$ cat src/rtl/module_control_banco_registros.sv
// Periodic write scheduler for the PIPO register bank: one entry per period, single or continuous sweep.
// Optional build macro CTRL_PAUSE_EN adds a pause input that freezes the period counter while waiting.
module module_control_banco_registros #(
    parameter int unsigned PERIOD_CYCLES = 20000000,
    parameter int unsigned CNT_W         = 25,
    parameter int unsigned NUM_REGS      = 8,
    parameter int unsigned ADDR_W        = 3,
    parameter int unsigned DATA_W        = 8
) (
    input  logic              clk,
    input  logic              rst,
    input  logic              start,
    input  logic              stop,
    input  logic              continuo,
`ifdef CTRL_PAUSE_EN
    input  logic              pause,
`endif
    input  logic [DATA_W-1:0] data_in,
    output logic              we,
    output logic [ADDR_W-1:0] addr,
    output logic [DATA_W-1:0] data_out,
    output logic              busy,
    output logic              sweep_done
);

    typedef enum logic [1:0] {IDLE, WAIT, WRITE} state_t;

    localparam logic [CNT_W-1:0]  CNT_LAST = CNT_W'(PERIOD_CYCLES - 2);
    localparam logic [ADDR_W-1:0] IDX_LAST = ADDR_W'(NUM_REGS - 1);

    state_t            state, state_nx;
    logic [CNT_W-1:0]  cnt, cnt_nx;
    logic [ADDR_W-1:0] idx, idx_nx;
    logic              mode, mode_nx;
    logic              load;
    logic              hold;

`ifdef CTRL_PAUSE_EN
    assign hold = pause;
`else
    assign hold = 1'b0;
`endif

    always_ff @(posedge clk or negedge rst) begin
        if (!rst) begin
            state <= IDLE;
            cnt   <= '0;
            idx   <= '0;
            mode  <= 1'b0;
        end else begin
            state <= state_nx;
            cnt   <= cnt_nx;
            idx   <= idx_nx;
            mode  <= mode_nx;
        end
    end

    // NOTE: every variable gets a default first so no path can infer a latch.
    always_comb begin
        state_nx = state;
        cnt_nx   = cnt;
        idx_nx   = idx;
        mode_nx  = mode;
        load     = 1'b0;
        if (stop) begin
            state_nx = IDLE;
            cnt_nx   = '0;
            idx_nx   = '0;
        end else begin
            case (state)
                IDLE: begin
                    if (start && !busy) begin
                        state_nx = WAIT;
                        cnt_nx   = '0;
                        idx_nx   = '0;
                        mode_nx  = continuo;
                    end
                end
                WAIT: begin
                    if (!hold) begin
                        if (cnt == CNT_LAST) begin
                            load     = 1'b1;
                            state_nx = WRITE;
                        end else begin
                            cnt_nx = cnt + 1'b1;
                        end
                    end
                end
                WRITE: begin
                    cnt_nx = '0;
                    if (idx != IDX_LAST) begin
                        idx_nx   = idx + 1'b1;
                        state_nx = WAIT;
                    end else if (mode) begin
                        idx_nx   = '0;
                        state_nx = WAIT;
                    end else begin
                        state_nx = IDLE;
                    end
                end
                default: state_nx = IDLE;
            endcase
        end
    end

    // NOTE: outputs are registered images of the FSM one cycle later, which places the
    // first write PERIOD_CYCLES after start; stop clears them directly so it acts next cycle.
    always_ff @(posedge clk or negedge rst) begin
        if (!rst) begin
            we         <= 1'b0;
            addr       <= '0;
            data_out   <= '0;
            busy       <= 1'b0;
            sweep_done <= 1'b0;
        end else begin
            if (load) begin
                data_out <= data_in;
            end
            if (stop) begin
                we         <= 1'b0;
                addr       <= '0;
                busy       <= 1'b0;
                sweep_done <= 1'b0;
            end else begin
                we         <= (state == WRITE);
                addr       <= idx;
                busy       <= (state != IDLE);
                sweep_done <= (state == WRITE) && (idx == IDX_LAST);
            end
        end
    end

endmodule

$ cat config.mk
export PLATFORM = ihp-sg13g2
export DESIGN_NAME = module_control_banco_registros
export DESIGN_NICKNAME = d
export VERILOG_FILES = /design/src/rtl/module_control_banco_registros.sv
export SDC_FILE = /design/constraint.sdc
export NUM_CORES = 1
export LEC_CHECK = 0
export BUFFER_PORTS_ARGS = -buffer_cell sg13g2_buf_2
export CAP_MARGIN = 25
export CORE_ASPECT_RATIO = 0.6
export CORE_MARGIN = 24
export CORE_UTILIZATION = 53
export CTS_CLUSTER_DIAMETER = 200
export DETAILED_ROUTE_END_ITERATION = 10
export PLACE_DENSITY = 0.78
export SLEW_MARGIN = 20
export SYNTH_ARGS = -nofsm -noshare
export SYNTH_HDL_FRONTEND = slang
export SYNTH_SLANG_ARGS = --single-unit
$ cat constraint.sdc
create_clock -name clk -period 1.3 [get_ports clk]
set_input_delay 0.26 -clock clk [delete_from_list [all_inputs] [get_ports clk]]
set_output_delay 0.26 -clock clk [all_outputs]
set_load 0.05 [all_outputs]
* Yosys cells after proc, flatten, opt, wreduce, memory -nomap -nowiden
Cells that the tools add are included.
** Cells by class
- Muxes and demuxes :: 22
- Reduce and logical (&&, ||, !) cells :: 11
- Equal/unequal tests :: 9
- $add $sub $neg :: 2
- Bitwise gates (word level) :: 1
** Operator list (count)
- $mux W25 :: 3
- $pmux W25 S3 :: 1
- $add A25 B1 Y25 const B :: 1
- $eq A25 B25 Y1 const B :: 1
- $mux W3 :: 5
- $ne A3 B3 Y1 const B :: 4
- $reduce_and A3 Y1 :: 3
- $mux W1 :: 8
- $mux W2 :: 3
- $pmux W2 S3 :: 1
- $pmux W3 S2 :: 1
- $ne A4 B4 Y1 const B :: 1
- $reduce_bool A4 Y1 :: 1
- $add A3 B1 Y3 const B :: 1
- $eq A3 B3 Y1 const B :: 1
- $reduce_bool A3 Y1 :: 1
- $eq A2 B1 Y1 const B :: 1
- $eq A2 B2 Y1 const B :: 1
- $logic_and A1 B1 Y1 :: 2
- $logic_not A2 Y1 :: 1
- $reduce_and A2 Y1 :: 1
- $reduce_bool A2 Y1 :: 1
- $logic_not A1 Y1 :: 1
- $not A1 Y1 :: 1
** Word-level totals
- Register bits :: 45
- Output and inout port bits :: 14
- Bits of input ports :: 13

* Logic depth before layout (Yosys ltp)
- Depth after elaboration :: 5
- Gate-level depth with buffers :: 7
- Mapped depth without buffers :: 5

* Worst setup path after synthesis
No wires, ideal clock.
- Path kind :: reg2reg
- Start point :: register busy
- End point :: register cnt[18]
- Library setup time :: 0.122 ns
- Data required time :: 1.178 ns
- Clock period less this slack :: 1.216 ns
- Arrival time :: 1.094 ns
- Slack :: 0.084 ns
- Stages on the path, launching flop included :: 7
- Cell sequence :: dfrbpq_1 > nand2b_1 > a21oi_2 > nor2_2 > buf_2 > nor3_1 > mux2_1
** On the way
- Word-level cells in the longest chain between the ends :: 4
** Ends and longest elaborated chain
- from (decl) :: line 22 : output logic busy,
- from (signal assigned) :: line 127 : busy <= (state != IDLE);
- $logic_not A1 Y1 :: line 72 : if (start && !busy) begin
- $logic_and A1 B1 Y1 :: line 72
- $ne A3 B3 Y1 (no line)
- $reduce_and A3 Y1 (no line)
- to (signal assigned) :: line 52 : cnt <= cnt_nx;
- to (decl) :: line 32 : logic [CNT_W-1:0] cnt, cnt_nx;
Every way passes these cells.
A chain may end at the register's enable or synchronous reset.

* Final worst setup path
- Start point :: register cnt[22]
- End point :: register data_out[4]
** On the way
- Word-level cells in the longest chain between the ends :: 4
** Ends and longest elaborated chain
- $eq A25 B25 Y1 :: line 81 : if (cnt == CNT_LAST) begin
- $mux W1 :: line 81
- $mux W1 :: line 70 : case (state)
- $mux W1 :: line 65 : if (stop) begin
- to (signal assigned) :: line 117 : data_out <= data_in;
- to (decl) :: line 21 : output logic [DATA_W-1:0] data_out,
Every way passes these cells.

==> flow_summary.json <==
{
  "status": "completed",
  "r2r-start": "cnt[22]",
  "final.setup.tns_ns": 0,
  "globalplace.congestion": 0.515,
  "first_pass_grt_wire_length_microns": 12800,
  "post-place-ws_ns": -0.0858,
  "syn-mean-instance-area_sq_um": 17.1,
  "area_growth_pct": 18.1,
  "worstSetupEndpointType": "flop",
  "timing_hold_violations_final": 0,
  "dieHeight_microns": 118,
  "fanout_violations": 0,
  "boundaryPins": 27,
  "pwr_cell_area_mw_per_mm2": 506,
  "cp_data_arrival_time_ns": 1.37,
  "timing.hold.worst_endpoint": "mode",
  "setup_viol": 0,
  "final_layout_size_suffix_gt1_frac": 0.220,
  "synth_area_leader_cell": "sg13g2_dfrbpq_1",
  "htree_levels": 3,
  "per_cell_routed_wire_length_microns": 23.9,
  "required_time_reported_for_the_critical_path_endpoint_ns": 1.41,
  "sequential_share_of_the_synthesized_area": 0.507,
  "synth_flop_cell": "sg13g2_dfrbpq_1",
  "route.detailed.vias_per_inst": 6.00,
  "route.final.wire_length_microns": 7930,
  "tritoncts_clock_tree": "done",
  "detail_route.iter0.violations": 96,
  "initial_antenna_violation_count": 0,
  "design.final.nets": 344,
  "hold_path_class": "in -> reg",
  "rsz0062_at_grt": "true",
  "core-area_sq_mm": 0.00750,
  "route.antenna.remaining_nets": 0,
  "netlist-cell-type-count": 28,
  "clk_pin_slew_ns": 0.05,
  "num_antenna_cells": 0,
  "slowest_stage": "sg13g2_dfrbpq_1",
  "clkLatencyLatePin_ns": 0.23,
  "synth_top_cells_by_area": "sg13g2_dfrbpq_1 51%, sg13g2_mux2_1 9.6%, sg13g2_nor2_1 4.3%",
  "min_path_cells": 3,
  "drv_cap": 0,
  "r2r_slack_ns": 0.04,
  "ctsRootBufferMaster": "sg13g2_buf_4",
  "clock_sink_count": 45,
  "numCtsBuffers": 9,
  "report.power.total_mw": 2.60,
  "grt.overflow.total": 0,
  "num_vias": 1993,
  "largest_net_degree_at_the_start_of_global_routing": 9,
  "pleak_nw": 170,
  "crit-reg2reg-capture": "data_out[4]",
  "die_w_microns": 165,
  "ys_top_cells_by_count": "45 x sg13g2_dfrbpq_1, 26 x sg13g2_nor2_1, 23 x sg13g2_mux2_1",
  "setup_slack_of_the_critical_path_after_layout_ns": 0.0434,
  "netlist_area_sq_mm": 0.00435,
  "clock_tree_skew_after_final_layout_ns": 0.00841,
  "clock_buffer_depth": 2,
  "hpwlAfterDp_microns": 5930,
  "min_period_ns": 1.26,
  "fmax_mhz": 796,
  "cts_hold_buffers": 0,
  "placement_rows": 17,
  "synth-warning-count": 1,
  "worst_setup_path_category": "reg -> reg",
  "flip_flop_and_latch_count_after_synthesis": 45,
  "vdd_ir_drop_max_mv": 19.8,
  "port_buffers": 26,
  "yosysMostFrequentCell": "sg13g2_dfrbpq_1",
  "tapCellCount": 0,
  "worst-slew-pin-transition_ns": 0.265,
  "design.die.area_sq_mm": 0.0195,
  "initial_core_util": 0.580,
  "timing.critical_path.cells": "nor4_1, nor2b_2, and4_1, buf_2, buf_8, mux2_1",
  "first_global_vias": 2117,
  "r2r_cells": 6,
  "syn-instance-count": 254,
  "fin_crit_sh": 0.967,
  "worst-path-max-fanout": 8,
  "synth_top_cell_area_share": 0.507,
  "hold_path.startpoint": "continuo",
  "slew-limit-headroom": 0.894,
  "setup.worst_path.start_class": "flop",
  "detail_route.first_pass.iterations": 4,
  "cp_slowest_stage_delay_ns": 0.22,
  "timing_max_transition_violations_final": 0,
  "groute.usage.overall": 0.0579,
  "mappedNetlistNets": 267,
  "detail_route.drc_violations": 0
}
## state kept, by name (all words and copies together), names as in the netlist
signal / flops
state: 2
addr: 3
data_out: 8
we: 1
mode: 1
busy: 1
sweep_done: 1
idx: 3
cnt: 25
## worst max-delay path by stage
stage	cells past startpoint	end	start	slack, ns
after global routing	6	data_out[4]	cnt[22]	-0.03
after detailed placement	5	cnt[15]	cnt[7]	-0.09
after global placement	5	cnt[15]	cnt[7]	0.003
final	6	data_out[4]	cnt[22]	0.04
after CTS	7	cnt[13]	cnt[6]	0.008
after floorplan	6	cnt[18]	busy	0.08
## repair_timing
action / in CTS / in global routing
setup endpoints to repair: 6 / 28
pin swaps: 1 / 5
setup buffers: 2 / 5
gates resized for setup: 4 / 18
## cell usage in the layout, fill, tap and decap left out, types with 2 or more instances in the layout
cell type	instances
sg13g2_nand2_1	14
sg13g2_buf_8	2
sg13g2_o21ai_1	15
sg13g2_and4_1	3
sg13g2_nand4_1	6
sg13g2_nor4_2	7
sg13g2_buf_2	34
sg13g2_nand3_1	8
sg13g2_and2_1	15
sg13g2_nor2_1	26
sg13g2_or3_1	4
sg13g2_inv_1	17
sg13g2_dfrbpq_1	37
sg13g2_buf_1	38
sg13g2_or2_1	3
sg13g2_nand2b_1	7
sg13g2_nor4_1	6
sg13g2_mux2_1	23
sg13g2_a21oi_1	10
sg13g2_a22oi_1	5
sg13g2_buf_4	13
sg13g2_dfrbpq_2	8
sg13g2_nor3_1	14
sg13g2_nor2b_1	3
sg13g2_nand2_2	2
sg13g2_nand3b_1	4
## cell type report
cell class	instances	area, sq um
fill	377	2360
clock inverter	3	16.3
inverter	14	76.2
clock buffer	9	131
multi-input combinational	183	2000
sequential	45	2220
timing repair buffer	78	689
## worst max-delay path: cells and delay by family (launching register included)
family	cells	cell delay, ns
AND/OR/NAND/NOR	3	0.50
flip-flops	1	0.22
buffers and inverters	2	0.25
multiplexers	1	0.16
## metal layers
metal / track usage / vias up / routed length, microns
Metal1: - / 1077 / -
Metal4: 0 / 0 / 143
Metal3: 0.104 / 25 / 3940
Metal2: 0.130 / 891 / 3850
Metal5: 0 / - / 0
## metrics by stage
step	area (sq um)	util	hold WS, ns	cells
6_report	5140	0.685	0.184	332
3_5_place_dp	4800	0.641	0.277	313
3_3_place_gp	4800	0.641	0.276	313
2_1_floorplan	4350	-	0.259	254
4_1_cts	5020	0.669	0.173	327
5_1_grt	5140	0.685	0.166	332
## power breakdown
part           total, mW  internal (mW)  switching (mW)
Clock              0.568          0.261           0.306
Sequential          1.89           1.89         0.00767
Combinational      0.137         0.0494          0.0877
Total               2.60           2.20           0.402
## kinds of logic (layout without fill, tap and decap cells)
kind of cell,count (synthesis),count (layout),share of synthesized area
AO/OA/AOI/OAI,31,31,0.0679
flip-flops,45,45,0.507
multiplexers,23,23,0.0959
buffers and inverters,26,104,0.0550
AND/OR/NAND/NOR,129,129,0.274
(Power assumes the default switching activity.)
